`config.mk`:
```
export PLATFORM = ihp-sg13g2
export DESIGN_NAME = mac_seq_flat
export DESIGN_NICKNAME = d
export VERILOG_FILES = /design/src/rtl/mac_seq_pkg.sv /design/src/rtl/mac_seq_if.sv /design/src/rtl/mac_seq_fifo.sv /design/src/rtl/mac_seq.sv /design/src/flat_wrapper.sv
export SDC_FILE = /design/constraint.sdc
export NUM_CORES = 2
export LEC_CHECK = 0
export BUFFER_PORTS_ARGS = -buffer_cell sg13g2_buf_4
export CAP_MARGIN = 20
export CORE_MARGIN = 20
export CORE_UTILIZATION = 43
export CTS_CLUSTER_SIZE = 4
export DETAILED_ROUTE_END_ITERATION = 8
export GPL_TIMING_DRIVEN = 0
export SLEW_MARGIN = 20
export SYNTH_ARGS = -nofsm -noshare
export SYNTH_HDL_FRONTEND = slang
export SYNTH_HIERARCHICAL = 1
export SYNTH_SLANG_ARGS = --single-unit
```
`constraint.sdc`:
```
create_clock -name clk -period 8 [get_ports clk]
set_input_delay 1.2 -clock clk [delete_from_list [all_inputs] [get_ports clk]]
set_output_delay 1.2 -clock clk [all_outputs]
set_load 0.05 [all_outputs]
```
`src/rtl/mac_seq_pkg.sv`:
```
// mac_seq_pkg: shared types for the mac_seq streaming multiply-accumulate block.
//   mode_t     - operation selected with operand a
//   state_t    - operand-collection FSM states
//   pipe_rec_t - per-stage control record carried alongside the result data
package mac_seq_pkg;

    typedef enum logic [1:0] {
        MODE_MAD = 2'b00,   // a*b + c
        MODE_MSB = 2'b01,   // a*b - c
        MODE_RSB = 2'b10,   // c - a*b
        MODE_MUL = 2'b11    // a*b, c consumed and ignored
    } mode_t;

    typedef enum logic [1:0] {
        S_A = 2'd0,
        S_B = 2'd1,
        S_C = 2'd2
    } state_t;

    // Data width is a module parameter, so the W-bit result travels in a
    // separate array; this record holds the width-independent part.
    typedef struct packed {
        logic vld;
        logic ovf;
    } pipe_rec_t;

endpackage

```
`src/rtl/mac_seq_if.sv`:
```
// mac_seq_if: operand stream (in_*), result stream (out_*) and abort pulse.
//   slave  - the mac_seq block
//   master - the producer/consumer driving it
interface mac_seq_if
    import mac_seq_pkg::*;
#(
    parameter int W = 32
);
    logic         in_valid;
    logic         in_ready;
    logic [W-1:0] in_data;
    mode_t        in_mode;
    logic         out_valid;
    logic         out_ready;
    logic [W-1:0] out_data;
    logic         out_ovf;
    logic         err_abort;

    modport slave (
        input  in_valid, in_data, in_mode, out_ready,
        output in_ready, out_valid, out_data, out_ovf, err_abort
    );

    modport master (
        output in_valid, in_data, in_mode, out_ready,
        input  in_ready, out_valid, out_data, out_ovf, err_abort
    );
endinterface

```
`src/rtl/mac_seq_fifo.sv`:
```
// mac_seq_fifo: synchronous FIFO, power-of-two depth, with occupancy count.
//   clk, rst   - clock, async active-high reset (empties the FIFO)
//   push, din  - write request / data (ignored when full unless popping too)
//   pop        - read request (ignored when empty)
//   dout       - head entry, forced to zero while empty
//   empty      - no entries
//   count      - number of stored entries, 0..DEPTH
module mac_seq_fifo #(
    parameter  int DW    = 33,
    parameter  int DEPTH = 4,
    localparam int AW    = $clog2(DEPTH),
    localparam int CW    = AW + 1
)(
    input  logic          clk,
    input  logic          rst,
    input  logic          push,
    input  logic [DW-1:0] din,
    input  logic          pop,
    output logic [DW-1:0] dout,
    output logic          empty,
    output logic [CW-1:0] count
);
    logic [DW-1:0] mem [DEPTH];
    logic [AW-1:0] wr_ptr, rd_ptr;
    logic          full, do_push, do_pop;

    assign empty   = (count == '0);
    assign full    = (count == CW'(DEPTH));
    assign do_pop  = pop && !empty;
    // A pop in the same cycle frees the slot, so push on full is accepted then.
    assign do_push = push && (!full || do_pop);

    always_ff @(posedge clk) begin
        if (do_push) mem[wr_ptr] <= din;
    end

    always_ff @(posedge clk or posedge rst) begin
        if (rst) begin
            wr_ptr <= '0;
            rd_ptr <= '0;
            count  <= '0;
        end else begin
            if (do_push) wr_ptr <= wr_ptr + AW'(1);
            if (do_pop)  rd_ptr <= rd_ptr + AW'(1);
            count <= count + CW'(do_push) - CW'(do_pop);
        end
    end

    assign dout = empty ? '0 : mem[rd_ptr];
endmodule

```
`src/rtl/mac_seq.sv`:
```
// mac_seq: collects a, b, c from one valid/ready stream and produces
// a*b+c / a*b-c / c-a*b / a*b (mode sampled with a) through a MUL_STAGES-deep
// pipeline into an output FIFO.
//   clk, rst - clock, async active-high reset
//   bus      - mac_seq_if.slave: in_* operand stream, out_* result stream
//              (out_ovf = exact result < 0 or >= 2^W), err_abort pulse
// in_ready is a credit: results in flight plus FIFO occupancy must stay below
// OFIFO_DEPTH, so the pipeline never needs to stall.
module mac_seq
    import mac_seq_pkg::*;
#(
    parameter int W           = 32,
    parameter int MUL_STAGES  = 2,
    parameter int OFIFO_DEPTH = 4
)(
    input logic      clk,
    input logic      rst,
    mac_seq_if.slave bus
);
    localparam int PRW = 2 * W;
    localparam int PW  = 2 * W + 2;
    localparam int CW  = $clog2(OFIFO_DEPTH) + 1;

    state_t       state, state_nxt;
    logic [W-1:0] a_q, b_q;
    mode_t        mode_q;
    logic         hs, launch, abort, err_q;

    assign hs = bus.in_valid && bus.in_ready;

    // A ready cycle with no operand mid-transaction drops the partial operands.
    always_comb begin
        state_nxt = state;
        launch    = 1'b0;
        abort     = 1'b0;
        case (state)
            S_A: if (hs) state_nxt = S_B;
            S_B, S_C: begin
                if (hs) begin
                    state_nxt = (state == S_B) ? S_C : S_A;
                    launch    = (state == S_C);
                end else if (bus.in_ready) begin
                    state_nxt = S_A;
                    abort     = 1'b1;
                end
            end
            default: state_nxt = S_A;
        endcase
    end

    always_ff @(posedge clk or posedge rst) begin
        if (rst) begin
            state  <= S_A;
            err_q  <= 1'b0;
            a_q    <= '0;
            b_q    <= '0;
            mode_q <= MODE_MAD;
        end else begin
            state <= state_nxt;
            err_q <= abort;
            if (hs && state == S_A) begin
                a_q    <= bus.in_data;
                mode_q <= bus.in_mode;
            end
            if (hs && state == S_B) b_q <= bus.in_data;
        end
    end

    // Full-precision signed result; c arrives live on in_data during the launch.
    logic [PRW-1:0]       prod;
    logic signed [PW-1:0] prod_s, c_s, res;
    logic                 res_ovf;

    always_comb begin
        prod   = PRW'(a_q) * PRW'(b_q);
        prod_s = $signed({2'b00, prod});
        c_s    = $signed({{(W + 2){1'b0}}, bus.in_data});
        res    = prod_s;
        case (mode_q)
            MODE_MAD: res = prod_s + c_s;
            MODE_MSB: res = prod_s - c_s;
            MODE_RSB: res = c_s - prod_s;
            default:  res = prod_s;
        endcase
        res_ovf = res[PW-1] | (|res[PW-2:W]);
    end

    // Result is formed at launch; the remaining stages only delay it so that
    // the FIFO write lands exactly MUL_STAGES edges after the c handshake.
    pipe_rec_t [MUL_STAGES:1]        rec_pipe;
    logic      [MUL_STAGES:1][W-1:0] dat_pipe;

    always_ff @(posedge clk or posedge rst) begin
        if (rst) begin
            rec_pipe <= '0;
            dat_pipe <= '0;
        end else begin
            rec_pipe[1] <= '{vld: launch, ovf: res_ovf};
            dat_pipe[1] <= res[W-1:0];
            for (int s = 2; s <= MUL_STAGES; s++) begin
                rec_pipe[s] <= rec_pipe[s-1];
                dat_pipe[s] <= dat_pipe[s-1];
            end
        end
    end

    logic [CW-1:0] inflight, fifo_cnt;
    logic [W:0]    fifo_dout;
    logic          fifo_empty;

    always_comb begin
        inflight = '0;
        for (int s = 1; s <= MUL_STAGES; s++)
            inflight = inflight + CW'(rec_pipe[s].vld);
    end

    // Only registered state feeds the credit, so in_ready moves on edges only.
    assign bus.in_ready = (inflight + fifo_cnt) < CW'(OFIFO_DEPTH);

    mac_seq_fifo #(
        .DW    (W + 1),
        .DEPTH (OFIFO_DEPTH)
    ) u_fifo (
        .clk   (clk),
        .rst   (rst),
        .push  (rec_pipe[MUL_STAGES].vld),
        .din   ({rec_pipe[MUL_STAGES].ovf, dat_pipe[MUL_STAGES]}),
        .pop   (bus.out_valid && bus.out_ready),
        .dout  (fifo_dout),
        .empty (fifo_empty),
        .count (fifo_cnt)
    );

    assign bus.out_valid = !fifo_empty;
    assign bus.out_data  = fifo_dout[W-1:0];
    assign bus.out_ovf   = fifo_dout[W];
    assign bus.err_abort = err_q;
endmodule

```
`src/flat_wrapper.sv`:
```
// flat-port wrapper written by rule: the top's interface ports become plain ports
module mac_seq_flat import mac_seq_pkg::*;
#(
    parameter int W           = 32,
    parameter int MUL_STAGES  = 2,
    parameter int OFIFO_DEPTH = 4
)
  (clk, rst, bus_in_valid, bus_in_data, bus_in_mode, bus_out_ready, bus_in_ready, bus_out_valid, bus_out_data, bus_out_ovf, bus_err_abort);
  mac_seq_if #(.W(W)) bus_i ();
  input logic clk;
  input logic rst;
  input wire logic [$bits(bus_i.in_valid)-1:0] bus_in_valid;
  input wire logic [$bits(bus_i.in_data)-1:0] bus_in_data;
  input wire logic [$bits(bus_i.in_mode)-1:0] bus_in_mode;
  input wire logic [$bits(bus_i.out_ready)-1:0] bus_out_ready;
  output wire logic [$bits(bus_i.in_ready)-1:0] bus_in_ready;
  output wire logic [$bits(bus_i.out_valid)-1:0] bus_out_valid;
  output wire logic [$bits(bus_i.out_data)-1:0] bus_out_data;
  output wire logic [$bits(bus_i.out_ovf)-1:0] bus_out_ovf;
  output wire logic [$bits(bus_i.err_abort)-1:0] bus_err_abort;
  assign bus_i.in_valid = bus_in_valid;
  assign bus_i.in_data = bus_in_data;
  assign bus_i.in_mode = bus_in_mode;
  assign bus_i.out_ready = bus_out_ready;
  assign bus_in_ready = bus_i.in_ready;
  assign bus_out_valid = bus_i.out_valid;
  assign bus_out_data = bus_i.out_data;
  assign bus_out_ovf = bus_i.out_ovf;
  assign bus_err_abort = bus_i.err_abort;
  mac_seq #(.W(W), .MUL_STAGES(MUL_STAGES), .OFIFO_DEPTH(OFIFO_DEPTH)) u_core (.clk(clk), .rst(rst), .bus(bus_i));
endmodule
```
== Word level (Yosys, flattened, before mapping) ==
Memories as Yosys holds them, arrays and structs flattened.
Cells that the tools add are included.

* Bitwise operators: 1
* Multipliers: 1
* Add/sub/neg operators: 9
* Eq/ne operators: 7
* Reduce and logical (&&, ||, !) cells: 15
* Mux-type cells: 14
* Magnitude comparators: 1

{| class="wikitable"
|+ Operator list
! cell !! count
|-
| $pmux 66 s3 || 1
|-
| $add 64x32->65 || 1
|-
| $sub 32x64->65 || 1
|-
| $sub 64x32->65 || 1
|-
| $mul 32x32->64 || 1
|-
| $mux 33 || 1
|-
| $reduce_or 33->1 || 1
|-
| $mux 2 || 4
|-
| $mux 1 || 7
|-
| $logic_and 1x1->1 || 6
|-
| $add 2x1->2 const B || 2
|-
| $eq 2x1->1 const B || 2
|-
| $eq 2x2->1 const B || 2
|-
| $logic_not 2->1 || 2
|-
| $pmux 2 s2 || 1
|-
| $add 3x1->3 || 1
|-
| $add 3x3->3 || 1
|-
| $eq 3x3->1 const B || 1
|-
| $logic_not 3->1 || 1
|-
| $lt 3x3->1 const B || 1
|-
| $ne 3x1->1 const B || 1
|-
| $sub 3x1->3 || 1
|-
| $add 1x1->2 || 1
|-
| $logic_not 1->1 || 2
|-
| other kinds (5) || 5
|}

* Word-level logic and storage cells: 63
* Output and inout port bits: 36
* Input port bits: 38
* Memories: 1
* RAM bits: 132
* Bits in registers: 144

{| class="wikitable"
|+ Memories
! name !! depth !! width !! rd ports !! clocked after memory_dff !! write ports !! RTL line !! text
|-
| u_core.u_fifo.mem || 4 || 33 || 1 || 0 || 1 || mac_seq_fifo.sv:23 || <nowiki>logic [DW-1:0] mem [DEPTH];</nowiki>
|}

== Depth between registers and ports, before layout ==
* Depth in word-level cells: 8
* Gate-level depth with buffers: 54
* Gate-level depth less buffers: 37

== Modules after synthesis ==
The synthesis kept the hierarchy.

{| class="wikitable"
|+ Modules (own cells, without submodules)
! module !! cells each !! instances !! area each (µm²) !! seq. area each (µm²)
|-
| mac_seq || 9,822 || 1 || 106,997.2 || 6,711.5
|-
| mac_seq_fifo || 409 || 1 || 12,018.6 || 6,809.4
|}

== Worst setup path after synthesis ==
No wires, ideal clock.

* Path type: in2reg
* From: input port bus_in_data[0]
* To: register u_core/rec_pipe[0] in the netlist's numbering
* Buffers on the path: 9
* Data required time: 7,881 ps
* Arrival time: 5,699 ps
* Cell stages on the path: 46
* Slack: 2,182 ps
* Setup time: 119 ps
* Path through: buf_1 > nand2b_1 > a21oi_1 > o21ai_1 > a21oi_1 > o21ai_1 > nor2b_1 > o21ai_1 > a21o_1 > buf_1 > a21oi_1 > o21ai_1 > a221oi_1 > buf_1 > o21ai_1 > a21o_1 > buf_1 > a221oi_1 > [... 10 more ...] > a22oi_1 > a21o_1 > buf_2 > a21oi_2 > o21ai_1 > a221oi_1 > nand3b_1 > a21oi_1 > buf_4 > nor2b_1 > buf_2 > nand2_1 > mux2_1 > nand3b_1 > a221oi_1 > a21oi_1 > mux2_1 > or2_1

* Word-level cells in the longest chain between the ends: 4
* Elaborated cells on any way between the ends: 6
* Those cells by class: 3 x add/sub; 1 x mux; 1 x bitwise; 1 x reduce/logical

{| class="wikitable"
|+ Ends and longest elaborated chain
! element !! RTL line !! text
|-
| start, declared || flat_wrapper.sv:13 || <nowiki>input wire logic [$bits(bus_i.in_data)-1:0] bus_in_data;</nowiki>
|-
| $sub 32x64->65 (tied with other cells) || mac_seq.sv:82 || <nowiki>MODE_RSB: res = c_s - prod_s;</nowiki>
|-
| $pmux 66 s3 (*) || mac_seq.sv:79 || <nowiki>case (mode_q)</nowiki>
|-
| $reduce_or 33->1 || mac_seq.sv:85 || <nowiki>res_ovf = res[PW-1] | (|res[PW-2:W]);</nowiki>
|-
| $or 1x1->1 (*) || mac_seq.sv:85 ||
|-
| net u_core.res_ovf || mac_seq.sv:72 || <nowiki>logic res_ovf;</nowiki>
|-
| end signal, assigned by index || mac_seq.sv:101 || <nowiki>rec_pipe[s] <= rec_pipe[s-1];</nowiki>
|-
| end, declared || mac_seq.sv:90 || <nowiki>pipe_rec_t [MUL_STAGES:1] rec_pipe;</nowiki>
|}

The timed path passes the listed nets; every way through them passes the cells marked *.
A chain may end at the register's enable or synchronous reset.

== Worst setup path in the final report ==
* From: register u_core.a_q[8]
* To: register u_core/rec_pipe[0] in the netlist's numbering

* Word-level cells in the longest chain between the ends: 5
* Elaborated cells on any way between the ends: 7
* Those cells by class: 3 x add/sub; 1 x mul; 1 x mux; 1 x bitwise; 1 x reduce/logical

{| class="wikitable"
|+ Ends and longest elaborated chain
! element !! RTL line !! text
|-
| start, declared || mac_seq.sv:25 || <nowiki>logic [W-1:0] a_q, b_q;</nowiki>
|-
| start signal, assigned || mac_seq.sv:62 || <nowiki>a_q <= bus.in_data;</nowiki>
|-
| $mul 32x32->64 (*) || mac_seq.sv:75 || <nowiki>prod = PRW'(a_q) * PRW'(b_q);</nowiki>
|-
| $sub 32x64->65 (tied with other cells) || mac_seq.sv:82 ||
|-
| $pmux 66 s3 (*) || mac_seq.sv:79 ||
|-
| $reduce_or 33->1 || mac_seq.sv:85 ||
|-
| $or 1x1->1 (*) || mac_seq.sv:85 ||
|-
| net u_core.res_ovf || mac_seq.sv:72 ||
|}

Marks and branches as above.

==> metrics.md <==
| Metric | Value |
|---|---|
| CTS sink cnt | `276` |
| Vias in the first global route | `67600` |
| Type of origin of the critical path | `flop` |
| Final Core Density | `0.483` |
| TritonCTS clock tree | `built` |
| Max-fanout violation count | `1` |
| CP endpoint kind | `flop` |
| Post-route ant nets | `0` |
| CTS Hold Bufs | `0` |
| Root Buffer | `buf_16` |
| Final Cycle Share | `0.948` |
| N_taps | `0` |
| Syn Area/Cell | `11.6 µm²` |
| Status | `finished with violations` |
| Final Max Slew Viols | `0` |
| Register area share after synthesis | `0.114` |
| Initial core utilization | `0.434` |
| Vias | `74100` |
| Clk slew on worst S/H paths | `0.02 ns` |
| Maximum fanout along the worst path | `8` |
| CORE AREA | `274000 µm²` |
| Worst-Skew Late Latency | `0.32 ns` |
| Clock Skews | `0.0196 ns` |
| Synth Cell Area | `119000 µm²` |
| Maximum root-to-sink buffer count | `3` |
| DR iter-0 viols | `6131` |
| Post-synth cell types | `40` |
| Synth Instances | `10200` |
| Min Hold Slack | `0.180 ns` |
| HP Class | `reg2reg` |
| Routed wl Metal4 | `43900 µm` |
| Top Metal Used | `Metal5` |
| Wirelength per Cell | `32.4 µm` |
| Primary FF master, synth | `dfrbpq_1` |
| Fill cells | `17100` |
| CP Data Arrival Time | `7.76 ns` |
| Worst Tran Pin Value | `0.504 ns` |
| Metal2 WL | `159000 µm` |
| Post-DP HPWL | `311000 µm` |
| Vias/cell | `6.58` |
| YS warnings | `5` |
| I/O Buffers | `41` |
| Worst path most repeated cell | `xnor2_1` |
| Slowest cell on the critical path | `xor2_1` |
| WS Path Type | `reg2reg` |
| Layout Nets | `11300` |
| Initial antenna violation count | `4` |
| 1st-pass router iterations | `5` |
| H-tree levels | `4` |
| Ports | `74` |
| Post-layout min period | `7.59 ns` |
| Endpoints failing hold | `0` |
| Die area | `320000 µm²` |
| RePlAce Congestion | `0.591` |
| Critical path's largest stage delay | `0.22 ns` |
| CP required | `8.18 ns` |
| GRT Overall Usage | `0.140` |
| Leftover overflow at the end of global routing | `0` |
| Violated checks | `fanout limit` |
| Hold path cells | `0` |
| # Max-Cap Violations | `0` |
| Die Wd | `566 µm` |
| Post-Route WL | `365000 µm` |
| R2R depth | `53` |
| Metal3 routed WL | `158000 µm` |
| Global-route wire length before repair | `518000 µm` |
| Residual DRC | `0` |
| Layout cell share with drive strength beyond 1 | `0.102` |
| Num CTS Buffers | `86` |
| Die height | `566 µm` |
| Seq cells post-synth | `276` |
| Fmax | `132 MHz` |
| Row count | `138` |
| Pin count of the biggest net entering global routing | `17` |
| Count of final setup violators | `0` |
| Layout area overhead | `11.2%` |
| Worst rel slew slack | `0.799` |
[cells by family after synthesis]
group / count (synthesis) / share of synthesized area
AND/OR/NAND/NOR: 4034 / 0.285
AO/OA/AOI/OAI: 2167 / 0.181
XOR/XNOR: 1998 / 0.244
buffers and inverters: 1514 / 0.134
flip-flops: 276 / 0.114
multiplexers: 241 / 0.0423
other: 1 / 0.0000610
[sequential cells by signal, indices dropped and copies added, names as in the netlist]
register / count
u_core/bus.err_abort: 1
u_core/u_fifo/rd_ptr: 2
u_core/u_fifo/mem: 132
u_core/b_q: 32
u_core/a_q: 32
u_core/dat_pipe: 64
u_core/u_fifo/wr_ptr: 2
u_core/state: 2
u_core/mode_q: 2
u_core/u_fifo/count: 3
u_core/rec_pipe: 4
[critical path: cells and delay by family, from the launching register on]
family,cells,cell delay [ns]
muxes,1,0.12
and+or+nand+nor,14,1.98
AOI/OAI and AO/OA,7,0.64
xor gates and xnor gates,12,1.93
buffers and inverters,19,2.55
DFF,1,0.18
[synth_stat cells (144+ instances only)]
cell type / instances / area (µm²)
nand2_1: 1677 / 12200
xnor2_1: 1587 / 23000
o21ai_1: 963 / 8740
buf_1: 661 / 4800
nor2_1: 649 / 4710
a21oi_1: 581 / 5270
xor2_1: 411 / 5970
a22oi_1: 282 / 3060
dfrbpq_1: 276 / 13500
buf_2: 260 / 2360
and2_1: 258 / 2340
inv_1: 245 / 1330
nand4_1: 237 / 2580
a21o_1: 235 / 2980
nand3_1: 234 / 2120
or2_1: 221 / 2000
mux2_1: 205 / 3720
nand2b_1: 172 / 1560
buf_8: 162 / 3820
nor2b_1: 160 / 1450
buf_4: 156 / 2260
nor3_1: 144 / 1310
[routing by layer]
metal / up-vias / GRT usage
Metal5: - / 0.00395
Metal4: 229 / 0.0291
Metal2: 33900 / 0.315
Metal3: 4209 / 0.223
Metal1: 35800 / -
[layout make-up]
type	instances	area [µm²]	share of cell area
plain buffers	1267	14800	0.112
repair buffers	800	7480	0.0565
inverters	245	1340	0.0101
flip-flops and latches	276	13500	0.102
tie cells	132	958	0.00724
multi-input cells	8440	89800	0.679
diodes	1	5.44	0.0000411
clock buffers	97	4400	0.0333
[placed cells by master, fill, tap and decap left out, types with 232 or more instances in the layout]
master,count
a21o_1,232
a21oi_1,563
a22oi_1,282
and2_1,257
buf_1,1121
buf_2,457
buf_4,245
dfrbpq_1,273
inv_1,244
nand2_1,1671
nand3_1,234
nand4_1,237
nor2_1,643
o21ai_1,963
xnor2_1,1587
xor2_1,411
[repair_timing]
| item | in CTS | in global routing |
|---|---|---|
| setup endpoints to repair | 14 | 2 |
| pin swaps | 57 | 184 |
| setup buffers | 81 | 177 |
| resized for setup | 109 | 270 |
[worst paths after layout]
path | start | to | slack, ns
setup / recovery | u_core/a_q[8]$_DFFE_PP0P_ | u_core/rec_pipe[0]$_DFF_PP0_ | 0.41
hold / removal | u_core/dat_pipe[7]$_DFF_PP0_ | u_core/dat_pipe[39]$_DFF_PP0_ | 0.18
setup reg to reg | u_core/a_q[8]$_DFFE_PP0P_ | u_core/rec_pipe[0]$_DFF_PP0_ | 0.41
hold reg to reg | u_core/dat_pipe[7]$_DFF_PP0_ | u_core/dat_pipe[39]$_DFF_PP0_ | 0.18
max in group asynchronous | rst | u_core/dat_pipe[2]$_DFF_PP0_ | 5.62
min in group asynchronous | rst | u_core/u_fifo/rd_ptr[0]$_DFFE_PP0P_ | 1.30
[stage by stage]
stage	TNS (ns)	setup slack [ns]	std cells	instance area [µm²]
floorplan	0	2.18	10400	120000
global placement	-0.383	-0.383	10400	121000
detailed placement	-17.47	-3.04	10900	124000
CTS	0	0.000716	11100	130000
global route	-0.0589	-0.0589	11300	132000
finish	0	0.413	11300	132000
Power is not shown: default switching activity piles up to over one toggle a cycle in this logic, so the estimate is an artifact.
